File: src/rtl/fetch_ifid_if.sv
// Fetch-stage bus bundle: hazard/branch controls, instruction-memory port and IF/ID outputs.
// flush_count is present only when IFID_FLUSH_CNT_EN is defined.
interface fetch_ifid_if;
    logic        stall;
    logic        valid_in;
    logic [15:0] redirect_pc;
    logic [15:0] imem_data;
    logic [15:0] imem_addr;
    logic [15:0] instr_IFID;
    logic [15:0] pc_IFID;
    logic [15:0] pc_plus1_IFID;
    logic        valid_out_IFID;
`ifdef IFID_FLUSH_CNT_EN
    logic [15:0] flush_count;
`endif

    modport master (
`ifdef IFID_FLUSH_CNT_EN
        output flush_count,
`endif
        input  stall,
        input  valid_in,
        input  redirect_pc,
        input  imem_data,
        output imem_addr,
        output instr_IFID,
        output pc_IFID,
        output pc_plus1_IFID,
        output valid_out_IFID
    );

    modport slave (
`ifdef IFID_FLUSH_CNT_EN
        input  flush_count,
`endif
        output stall,
        output valid_in,
        output redirect_pc,
        output imem_data,
        input  imem_addr,
        input  instr_IFID,
        input  pc_IFID,
        input  pc_plus1_IFID,
        input  valid_out_IFID
    );
endinterface

File: src/rtl/fetch_ifid.sv
// Instruction-fetch stage and IF/ID register for the 16-bit core.
// Optional saturating flush counter enabled by defining IFID_FLUSH_CNT_EN.
module fetch_ifid #(
    parameter logic [15:0] RESET_PC = 16'h0000
) (
    input  logic          clk,
    input  logic          rst,
    fetch_ifid_if.master  bus
);

    logic [15:0] pc_r;
    logic [15:0] instr_r;
    logic [15:0] pc_ifid_r;
    logic [15:0] pc_plus1_r;
    logic        valid_r;
    logic [15:0] pc_inc_s;

    assign pc_inc_s = pc_r + 16'h0001;

    // PC and IF/ID register: reset, then flush, then stall, then advance.
    always_ff @(posedge clk) begin
        if (rst) begin
            pc_r       <= RESET_PC;
            instr_r    <= 16'h0000;
            pc_ifid_r  <= 16'h0000;
            pc_plus1_r <= 16'h0000;
            valid_r    <= 1'b0;
        end else if (!bus.valid_in) begin
            // Squash the wrong-path fetch; pc_IFID/pc_plus1_IFID keep their last values.
            pc_r       <= bus.redirect_pc;
            instr_r    <= 16'h0000;
            pc_ifid_r  <= pc_ifid_r;
            pc_plus1_r <= pc_plus1_r;
            valid_r    <= 1'b0;
        end else if (bus.stall) begin
            pc_r       <= pc_r;
            instr_r    <= instr_r;
            pc_ifid_r  <= pc_ifid_r;
            pc_plus1_r <= pc_plus1_r;
            valid_r    <= valid_r;
        end else begin
            pc_r       <= pc_inc_s;
            instr_r    <= bus.imem_data;
            pc_ifid_r  <= pc_r;
            pc_plus1_r <= pc_inc_s;
            valid_r    <= 1'b1;
        end
    end

`ifdef IFID_FLUSH_CNT_EN
    logic [15:0] flush_cnt_r;

    // Saturating count of flush edges; a flush is counted even while stalled.
    always_ff @(posedge clk) begin
        if (rst) begin
            flush_cnt_r <= 16'h0000;
        end else if (!bus.valid_in && (flush_cnt_r != 16'hFFFF)) begin
            flush_cnt_r <= flush_cnt_r + 16'h0001;
        end else begin
            flush_cnt_r <= flush_cnt_r;
        end
    end

    assign bus.flush_count = flush_cnt_r;
`endif

    assign bus.imem_addr      = pc_r;
    assign bus.instr_IFID     = instr_r;
    assign bus.pc_IFID        = pc_ifid_r;
    assign bus.pc_plus1_IFID  = pc_plus1_r;
    assign bus.valid_out_IFID = valid_r;

endmodule

File: src/flat_wrapper.sv
// flat-port wrapper written by rule: the top's interface ports become plain ports
module fetch_ifid_flat 
#(
    parameter logic [15:0] RESET_PC = 16'h0000
)
  (clk, rst, bus_stall, bus_valid_in, bus_redirect_pc, bus_imem_data, bus_imem_addr, bus_instr_IFID, bus_pc_IFID, bus_pc_plus1_IFID, bus_valid_out_IFID);
  fetch_ifid_if bus_i ();
  input  logic clk;
  input  logic rst;
  input wire logic [$bits(bus_i.stall)-1:0] bus_stall;
  input wire logic [$bits(bus_i.valid_in)-1:0] bus_valid_in;
  input wire logic [$bits(bus_i.redirect_pc)-1:0] bus_redirect_pc;
  input wire logic [$bits(bus_i.imem_data)-1:0] bus_imem_data;
  output wire logic [$bits(bus_i.imem_addr)-1:0] bus_imem_addr;
  output wire logic [$bits(bus_i.instr_IFID)-1:0] bus_instr_IFID;
  output wire logic [$bits(bus_i.pc_IFID)-1:0] bus_pc_IFID;
  output wire logic [$bits(bus_i.pc_plus1_IFID)-1:0] bus_pc_plus1_IFID;
  output wire logic [$bits(bus_i.valid_out_IFID)-1:0] bus_valid_out_IFID;
  assign bus_i.stall = bus_stall;
  assign bus_i.valid_in = bus_valid_in;
  assign bus_i.redirect_pc = bus_redirect_pc;
  assign bus_i.imem_data = bus_imem_data;
  assign bus_imem_addr = bus_i.imem_addr;
  assign bus_instr_IFID = bus_i.instr_IFID;
  assign bus_pc_IFID = bus_i.pc_IFID;
  assign bus_pc_plus1_IFID = bus_i.pc_plus1_IFID;
  assign bus_valid_out_IFID = bus_i.valid_out_IFID;
  fetch_ifid #(.RESET_PC(RESET_PC)) u_core (.clk(clk), .rst(rst), .bus(bus_i));
endmodule
File: config.mk
export PLATFORM = asap7
export DESIGN_NAME = fetch_ifid_flat
export DESIGN_NICKNAME = d
export VERILOG_FILES = /design/src/rtl/fetch_ifid_if.sv /design/src/rtl/fetch_ifid.sv /design/src/flat_wrapper.sv
export SDC_FILE = /design/constraint.sdc
export NUM_CORES = 1
export LEC_CHECK = 0
export ABC_AREA = 1
export BUFFER_PORTS_ARGS = -buffer_cell BUFx2_ASAP7_75t_R
export CORE_ASPECT_RATIO = 1.1
export CORE_UTILIZATION = 40
export CORNER = TC
export CTS_BUF_LIST = BUFx8_ASAP7_75t_R
export DETAILED_ROUTE_END_ITERATION = 6
export PLACE_DENSITY = 0.67
export SETUP_SLACK_MARGIN = 2.0
export SYNTH_ARGS = -nofsm -noshare
export SYNTH_HDL_FRONTEND = slang
export SYNTH_SLANG_ARGS = --single-unit
File: constraint.sdc
# times in ps, capacitances in fF
create_clock -name clk -period 200 [get_ports clk]
set_input_delay 40 -clock clk [delete_from_list [all_inputs] [get_ports clk]]
set_output_delay 40 -clock clk [all_outputs]
set_load 2 [all_outputs]
==> metrics.md, run 1 <==
| Metric | Value |
|---|---|
| Final wirelength | 1035 um |
| Area contributors post-synth | DFFHQNx1, OA21x2, AOI21x1 |
| Port bufs | 100 |
| Via count | 3634 |
| M2 WL | 437 um |
| WL/cell | 1.702 um |
| Fraction of layout cells with a size suffix above 1 | 55.32% |
| Cells after synthesis | 357 |
| Register area | 18.95 um^2 |
| Cell mode on critical path | NAND2x2 |
| # hold bufs at CTS | 0 |
| Io pins | 101 |
| Die H | 13.16 um |
| Power density relative to cell area | 14420 nW/um^2 |
| Fin util | 57.10% |
| YS warnings | 1 |
| Pleak | 64.93 nW |
| CP Capture Type | flop |
| Nets | 558 |
| Commonest cells in the netlist | INVx1, DFFHQNx1, OA21x2 |
| Fill cells | 591 |
| H-tree level count | 3 |
| Seq cells post-synth | 65 |
| Num rows | 41 |
| Post-Syn Area | 45.27 um^2 |
| Vias in the first global route | 3517 |
| Die area | 159.8 um^2 |
| Final global-route overflow total | 0 |
| Clk slew on worst S/H paths | 15 ps |
| Hold WC Path Type | input pin to flop |
| M4 Routed Length | 77 um |
| Clk sinks | 65 |
| Syn Nets | 393 |
| Starting Density | 40.50% |
| Final slew viol count | 0 |
| Ant diodes | 0 |
| Latest clock arrival within the worst-skew pair | 53 ps |
| Core ar. | 111.8 um^2 |
| Placed insts | 557 |
| Total CTS buffers | 9 |
| Total iterations of the first detailed-routing run | 2 |
| Max frequency | 4541 MHz |
| Worst clock skew | 2.656 ps |
| CP max FO | 5 |
| Initial DRC count | 24 |
| Placer Congestion | 0.5211 |
| Final period utilization | 110.1% |
| Maxcap violations | 0 |
| CTS tree | done |
| Antenna viol nets, final | 0 |
| CP max stage cell | DFFHQNx1 |
| Die Wd | 12.14 um |
| CP arrival | 257 ps |
| Syn avg cell area | 0.1268 um^2 |
| Violated checks | setup timing |
| CP Cell Sequence | NOR2x1 > NAND2x2 > NOR2x2 > XOR2x2 > NAND2x2 > AOI21x1 |
| Number of remaining DRC errors | 0 |
| Final number of hold-violating endpoints | 0 |
| Multi-input gate area | 21.61 um^2 |
| Async set or reset register ratio after synthesis | 0% |
| Kind of critical path | flop to flop |
| CP peak stage delay | 65 ps |
| WP data required | 237 ps |
| Vias/cell | 5.977 |
| Relative slew slack | 72.16% |
| GRT Total Usage | 8.058% |
| Hpwl dp | 769.1 um |
| Final setup vio count | 34 |
| PnR worst setup slack | -20.24 ps |
| Synth cell types | 25 |
| Top FF cell, synth | DFFHQNx1 |
| WL M3 | 464 um |
| RSZ-0062 raised after global routing | yes |
| Outcome | finished, violations left |
| Seq/Total Area, Yosys | 41.87% |
| Non-Filler Instances | 608 |
| First-pass GRT wire length | 1676 um |
| Slew @ Worst Pin | 89.09 ps |
| Minimum clock period | 220.2 ps |
| Worst vdd ir | 0.006131 V |
| Crit start category | flop |
| Largest net degree at the start of global routing | 26 |
| Area Growth Syn to Fin | 41.00% |
| Yosys top cell by area | DFFHQNx1 |
| Clock Tree Buf Depth | 2 |
| Root Buffer | BUFx8 |
| Most frequent cell after synthesis | INVx1 |
| Design Power | 920.7 uW |
| Hold WS | 9.907 ps |
| Top-area cell type share of the netlist area | 41.87% |
-- where the power goes --
part | switching [mW] | internal (mW)
Combinational | 0.0914 | 0.0977
Sequential | 0.00955 | 0.409
Clock | 0.138 | 0.175
-- final cells by class --
type                       instances  share of cell area [%]
inverter                          72                   5.710
clock buffer                      10                   2.741
clock inverter                     5                  0.4340
timing repair buffer             174                   23.82
sequential                        65                   29.69
tap                               82                   3.746
multi-input combinational        200                   33.85
-- timing repair --
| action | CTS | global route |
|---|---|---|
| endpoints found under the setup margin | 40 | 46 |
| gates resized for setup | 49 | 13 |
| pin swaps | 5 | 9 |
| setup buffers | 22 | 14 |
-- state kept, by name (all words and copies together), names as in the netlist --
signal                     count
u_core.bus.instr_IFID         16
u_core.bus.pc_IFID            16
u_core.bus.pc_plus1_IFID      16
u_core.bus.valid_out_IFID      1
u_core.bus.imem_addr          16
-- worst max-delay path, delay by kind of cell (launching register included) --
family                    cells  cell delay, ps
xor gates and xnor gates      1              41
and+or+nand+nor               4              84
DFF                           1              65
AOI/OAI and AO/OA             1              12
-- per-stage QoR --
stage	instance area, um^2	setup slack, ps	TNS [ps]
global placement	56.89	-15.24	-229.2
CTS	62.20	-18.68	-363.1
finish	63.83	-20.24	-352.1
detailed placement	56.89	-18.73	-294.3
floorplan	45.33	-24.16	-355.3
global route	63.83	-27.30	-625.3
-- kinds of logic after synthesis --
group / Yosys count / synth area share, %
AOI/OAI and AO/OA: 141 / 34.01
xor gates and xnor gates: 1 / 0.3543
buffers and inverters: 92 / 11.18
DFF: 65 / 41.87
and+or+nand+nor: 58 / 12.59
-- layer usage --
metal / up-vias / share of wire, % / GRT usage [%]
M1: 1479 / - / -
M2: 1901 / 42 / 18.41
M3: 185 / 45 / 14.79
M4: 69 / 7.4 / 2.416
M5: 0 / 5.3 / 4.171
M6: 0 / 0 / 0
M7: - / 0 / 0
-- cell usage in the layout, fill, tap and decap left out, types with 2 or more instances in the layout --
cell type and count:
AND4x1 2, NOR2x2 4, AND2x2 4, BUFx8 10, OAI21x1 5, BUFx2 85, AO21x1 19, OR3x1 4
NAND2x1 12, BUFx3 68, OA21x2 64, INVx2 9, NAND2x2 8, BUFx6f 21, INVx3 11, DFFHQNx1 65
NOR2x1 19, AOI21x1 37, AND2x4 3, AOI22x1 15, INVx1 55
-- path summary, 6_finish.rpt --
| kind | to | from | depth (start not counted) | slack [ps] |
|---|---|---|---|---|
| max | u_core.bus.imem_addr[8] | u_core.bus.imem_addr[3] | 6 | -20 |
| max reg2reg | u_core.bus.imem_addr[8] | u_core.bus.imem_addr[3] | 6 | -20 |
| min | u_core.bus.imem_addr[4] | bus_redirect_pc[4] | 3 | 10 |
| min reg2reg | u_core.bus.pc_plus1_IFID[11] | u_core.bus.pc_plus1_IFID[11] | 2 | 66 |
(Power assumes the default switching activity.)
==> run 2: changes to the inputs <==
- CELL_PAD_IN_SITES_DETAIL_PLACEMENT: not set -> 0
- CELL_PAD_IN_SITES_GLOBAL_PLACEMENT: not set -> 1
- CORE_UTILIZATION: 40 -> 38
- PLACE_DENSITY: 0.67 -> not set
- PLACE_DENSITY_LB_ADDON: not set -> 0.1
==> metrics.md, run 2 (synthesis gave the netlist of run 1 again) <==
| Metric | Value |
|---|---|
| WL/cell | 1.744 um (+2.4%) |
| H-tree level count | 3 (unchanged) |
| Internal power | 683.4 uW (+0.30%) |
| Switching portion of total power | 26.20% (+0.21 points) |
| WP data required | 238 ps (about the same) |
| Fraction of layout cells with a size suffix above 1 | 55.01% (-0.31 points) |
| Most common cell after layout, fill and taps aside | BUFx2 |
| Maxcap violations | 0 (unchanged) |
| Clk sinks | 65 (unchanged) |
| Non-Filler Instances | 613 (+0.82%) |
| CTS tree | done |
| Minimum clock period | 216.2 ps (-4.075 ps) |
| Number of remaining DRC errors | 0 (unchanged) |
| Die area | 166.8 um^2 (+4.4%) |
| Root Buffer | BUFx8 |
| Hold WC Path Type | input pin to flop |
| Hpwl dp | 776.4 um (+0.95%) |
| Worst clock skew | 2.489 ps (-0.1670 ps) |
| Worst vdd ir | 0.007029 V (+15%) |
| Placed insts | 559 (+0.36%) |
| Final number of hold-violating endpoints | 0 (unchanged) |
| Pleak | 65.70 nW (+1.2%) |
| PnR worst setup slack | -16.16 ps (+4.075 ps) |
| Core ar. | 117.6 um^2 (+5.2%) |
| Starting Density | 38.50% (-2.0 points) |
| Final wirelength | 1069 um (+3.3%) |
| Power density relative to cell area | 14420 nW/um^2 (about the same) |
| Psw | 242.6 uW (+1.4%) |
| Die Wd | 12.41 um (+2.2%) |
| Clk slew on worst S/H paths | 15 ps (about the same) |
| Placer Congestion | 0.5243 (+0.61%) |
| RSZ-0062 raised after global routing | yes |
| Initial DRC count | 93 (+290%) |
| Power share of the combinational group | 20.6% (about the same) |
| CP max FO | 6 (+1) |
| Kind of critical path | flop to flop |
| Area Growth Syn to Fin | 41.87% |
| Nets | 560 (+0.36%) |
| Crit start category | flop |
| Final period utilization | 108.1% (-2.0 points) |
| Commonest non-fill, non-tap cells in the layout | BUFx2, BUFx3, DFFHQNx1 |
| Antenna viol nets, final | 0 (unchanged) |
| Final setup vio count | 33 (-2.9%) |
| Latest clock arrival within the worst-skew pair | 52 ps (about the same) |
| Final slew viol count | 0 (unchanged) |
| Sequential Power Share | 45.1% (-0.4 points) |
| Via count | 3669 (+0.96%) |
| Violated checks | setup timing |
| Total iterations of the first detailed-routing run | 3 (+1) |
| Port bufs | 100 (unchanged) |
| Ant diodes | 0 (unchanged) |
| Vias/cell | 5.985 (+0.14%) |
| GRT Total Usage | 8.008% (-0.050 points) |
| Total CTS buffers | 9 (unchanged) |
| Design Power | 926.1 uW (+0.59%) |
| Num rows | 42 (+2.4%) |
| Die H | 13.45 um (+2.2%) |
| First-pass GRT wire length | 1688 um (+0.72%) |
| Io pins | 101 (unchanged) |
| Largest net degree at the start of global routing | 33 (+27%) |
| Max frequency | 4626 MHz (+1.9%) |
| Setup TNS | -277.1 ps (+75.00 ps) |
| Clock Tree Buf Depth | 2 (unchanged) |
| CP Capture Type | flop |
| Outcome | finished, violations left |
| Vias in the first global route | 3533 (+0.45%) |
| Clock share of power | 34.3% (+0.3 points) |
| CP arrival | 254 ps (-3 ps) |
| # hold bufs at CTS | 0 (unchanged) |
| Relative slew slack | 74.02% (+1.9 points) |
| Slew @ Worst Pin | 83.15 ps (-5.942 ps) |
| Final global-route overflow total | 0 (unchanged) |
-- run 2: cell count changes in the layout (fill, tap and decap cells not counted) --
cell    before  now
AO21x1      19   18
BUFx2       85   86
AND2x2       4    5
INVx4        1    3
INVx1       55   59
BUFx6f      21   24
INVx3       11   10
BUFx3       68   66
AO21x2       0    1
AND2x4       3    2
INVx2        9    5
-- run 2: per-layer routing --
layer	track usage, %	part of all wire, %	wire (um)	up-vias
M1	-	-	-	1483
M2	18.28	41	440	1929
M3	14.48	45	481	190
M4	3.038	8.3	89	67
M5	3.713	5.3	57	0
M6	0	0	0	0
M7	0	0	0	-
-- run 2: worst paths after layout --
kind	from	to	slack, ps	cells past startpoint
setup / recovery	u_core.bus.imem_addr[1]	u_core.bus.imem_addr[10]	-16	7
hold / removal	bus_imem_data[11]	u_core.bus.instr_IFID[11]	10	2
setup reg to reg	u_core.bus.imem_addr[1]	u_core.bus.imem_addr[10]	-16	7
hold reg to reg	u_core.bus.pc_plus1_IFID[0]	u_core.bus.pc_plus1_IFID[0]	67	2
-- run 2: what timing repair did --
action	in CTS	in global routing
pin swaps	13	6
setup endpoints to repair	40	44
hold endpoints to repair	0	0
resized for setup	54	8
setup buffers	27	12
-- run 2: area by class of cell --
| cell class | instances | area [um^2] |
|---|---|---|
| tap | 84 | 2.449 |
| timing repair buffer | 176 | 15.54 |
| fill | 691 | 53.35 |
| clock buffer | 10 | 1.750 |
| inverter | 72 | 3.645 |
| multi-input combinational | 200 | 21.56 |
| sequential | 65 | 18.95 |
| clock inverter | 6 | 0.3208 |
-- run 2: power by group through the flow --
stage | combinational [mW] | clock (mW) | sequential (mW)
4_1_cts | 0.185 | 0.322 | 0.418
2_1_floorplan | 0.105 | 0 | 0.430
5_1_grt | 0.200 | 0.336 | 0.418
3_3_place_gp | 0.160 | 0 | 0.429
6_report | 0.191 | 0.318 | 0.418
3_5_place_dp | 0.161 | 0 | 0.430
-- run 2: worst max-delay path, stage by stage, from the launching register on --
cell and delay (ps):
DFFHQNx1 62, NOR2x2 25, NAND2x2 19, NOR2x2 25
NAND2x2 18, AND2x2 26, NAND2x2 11, AOI21x1 12
-- run 2: through the flow --
stage          area (um^2)  setup WS (ps)  utilization [%]  hold WS, ps
6_report             64.22         -16.16            54.63        10.45
5_1_grt              64.22         -24.96            54.63        7.810
4_1_cts              62.97         -15.45            53.56        9.266
3_5_place_dp         57.12         -19.64            48.59        65.77
3_3_place_gp         57.12         -15.14            48.59        65.89
2_1_floorplan        45.33         -24.16                -        48.11
==> run 3: changes to the inputs <==
- SKIP_LAST_GASP: not set -> 1
==> metrics.md, run 3 (synthesis gave the netlist of run 1 again) <==
| Metric | Value |
|---|---|
| Outcome | finished, violations left |
| Violated checks | setup timing |
| Worst clock skew | 2.736 ps (+0.2477 ps) |
| Minimum clock period | 216.5 ps (+0.3205 ps) |
| Worst vdd ir | 0.007076 V (+0.66%) |
| Max frequency | 4619 MHz (-0.15%) |
| Starting Density | 38.50% (unchanged) |
| Final global-route overflow total | 0 (unchanged) |
| Commonest non-fill, non-tap cells in the layout | BUFx2, BUFx3, DFFHQNx1 |
| Ant diodes | 0 (unchanged) |
| Power density relative to cell area | 14430 nW/um^2 (about the same) |
| Maxcap violations | 0 (unchanged) |
| Final wirelength | 1068 um (about the same) |
| Non-Filler Instances | 613 (unchanged) |
| Nets | 560 (unchanged) |
| R2R Path Start | u_core.bus.imem_addr[1] |
| CTS tree | done |
| Clock Tree Buf Depth | 2 (unchanged) |
| Antenna viol nets, final | 0 (unchanged) |
| First-pass GRT wire length | 1686 um (-0.12%) |
| Setup TNS | -280.3 ps (-3.211 ps) |
| Crit start category | flop |
| CP Capture Type | flop |
| PnR worst setup slack | -16.48 ps (-0.3205 ps) |
| M4 Routed Length | 90 um (+1.1%) |
| H-tree level count | 3 (unchanged) |
| Hpwl dp | 776.4 um (unchanged) |
| Slew @ Worst Pin | 82.90 ps (-0.2508 ps) |
| R2R depth | 7 (unchanged) |
| Vias in the first global route | 3528 (-0.14%) |
| WL/cell | 1.742 um (about the same) |
| FF-to-FF setup slack | -16 ps (about the same) |
| Total iterations of the first detailed-routing run | 3 (unchanged) |
| Hold WC Path Type | input pin to flop |
| Die area | 166.8 um^2 (unchanged) |
| Worst setup path endpoint | u_core.bus.imem_addr[10] |
| Via count | 3658 (-0.30%) |
| Fraction of layout cells with a size suffix above 1 | 55.01% (unchanged) |
| Die Wd | 12.41 um (unchanged) |
| Number of remaining DRC errors | 0 (unchanged) |
| Design Power | 926.5 uW (about the same) |
| Vias/cell | 5.967 (-0.30%) |
| Placer Congestion | 0.5243 (unchanged) |
| Hold WS | 10.47 ps (+0.01380 ps) |
| Die H | 13.45 um (unchanged) |
| RSZ-0062 raised after global routing | yes |
| WP data required | 237 ps (about the same) |
| Final setup vio count | 33 (unchanged) |
| Kind of critical path | flop to flop |
| Most common cell after layout, fill and taps aside | BUFx2 |
| CP arrival | 254 ps (about the same) |
| WL M3 | 479 um (-0.42%) |
| Largest net degree at the start of global routing | 33 (unchanged) |
| CP max FO | 6 (unchanged) |
| Area Growth Syn to Fin | 41.87% (unchanged) |
| Crit path from | u_core.bus.imem_addr[1] |
| Io pins | 101 (unchanged) |
| Reg-to-Reg End | u_core.bus.imem_addr[10] |
| Final slew viol count | 0 (unchanged) |
| Relative slew slack | 74.09% (+0.078 points) |
| Port bufs | 100 (unchanged) |
| Root Buffer | BUFx8 |
| M2 WL | 440 um (unchanged) |
| Placed insts | 559 (unchanged) |
| Num rows | 42 (unchanged) |
| Core ar. | 117.6 um^2 (unchanged) |
| Total CTS buffers | 9 (unchanged) |
| Final number of hold-violating endpoints | 0 (unchanged) |
| Final period utilization | 108.2% (+0.16 points) |
| Initial DRC count | 86 (-7.5%) |
| GRT Total Usage | 8.000% (-0.0085 points) |
| Fin util | 54.63% (unchanged) |
| Pleak | 65.70 nW (unchanged) |
| Clk slew on worst S/H paths | 15 ps (about the same) |
| Clk sinks | 65 (unchanged) |
| Latest clock arrival within the worst-skew pair | 52 ps (about the same) |
## run 3: cell counts in the layout (fill, tap and decap cells not counted)
Identical to the previous run, type by type.
## run 3: metal layers
| layer | vias to the layer above | GRT usage (%) | share of wire, % |
|---|---|---|---|
| M5 | 0 | 3.713 | 5.3 |
| M7 | - | 0 | 0 |
| M6 | 0 | 0 | 0 |
| M2 | 1924 | 18.30 | 41 |
| M1 | 1483 | - | - |
| M3 | 184 | 14.42 | 45 |
| M4 | 67 | 3.038 | 8.4 |
## run 3: critical path, stage by stage, from the launching register on
cell and delay (ps):
DFFHQNx1 63, NOR2x2 25, NAND2x2 19, NOR2x2 25
NAND2x2 18, AND2x2 26, NAND2x2 11, AOI21x1 12
## run 3: stage by stage
stage / setup slack, ps / area, um^2
after floorplan: -24.16 / 45.33
after global placement: -15.14 / 57.12
after detailed placement: -19.64 / 57.12
after CTS: -15.45 / 62.78
after global routing: -24.96 / 64.22
final: -16.48 / 64.22
## run 3: report_power, final
| group | switching [mW] | internal (mW) | leakage, nW | total [mW] |
|---|---|---|---|---|
| clock network | 0.142 | 0.176 | 2.64 | 0.318 |
| logic | 0.0921 | 0.0987 | 48.5 | 0.191 |
| registers | 0.00875 | 0.409 | 14.5 | 0.418 |
## run 3: worst min-delay path by stage
| stage | startpoint | end | cells after the start |
|---|---|---|---|
| CTS | bus_redirect_pc[6] | u_core.bus.imem_addr[6] | 3 |
| global placement | u_core.bus.pc_plus1_IFID[0] | u_core.bus.pc_plus1_IFID[0] | 2 |
| global route | bus_imem_data[11] | u_core.bus.instr_IFID[11] | 2 |
| finish | bus_imem_data[11] | u_core.bus.instr_IFID[11] | 2 |
| floorplan | bus_redirect_pc[6] | u_core.bus.imem_addr[6] | 2 |
| detailed placement | u_core.bus.pc_plus1_IFID[7] | u_core.bus.pc_plus1_IFID[7] | 2 |
## run 3: cell type report
| class | count | area [um^2] |
|---|---|---|
| Sequential cell | 65 | 18.95 |
| Fill cell | 691 | 53.35 |
| Tap cell | 84 | 2.449 |
| Multi-Input combinational cell | 200 | 21.56 |
| Clock buffer | 10 | 1.750 |
| Timing Repair Buffer | 176 | 15.54 |
| Clock inverter | 6 | 0.3208 |
| Inverter | 72 | 3.645 |
## run 3: timing repair
action,CTS,global route
cloned,0,0
hold buffers,0,0
endpoints found under the setup margin,40,44
resized for setup,46,16
setup buffers,27,12
pin swaps,12,7
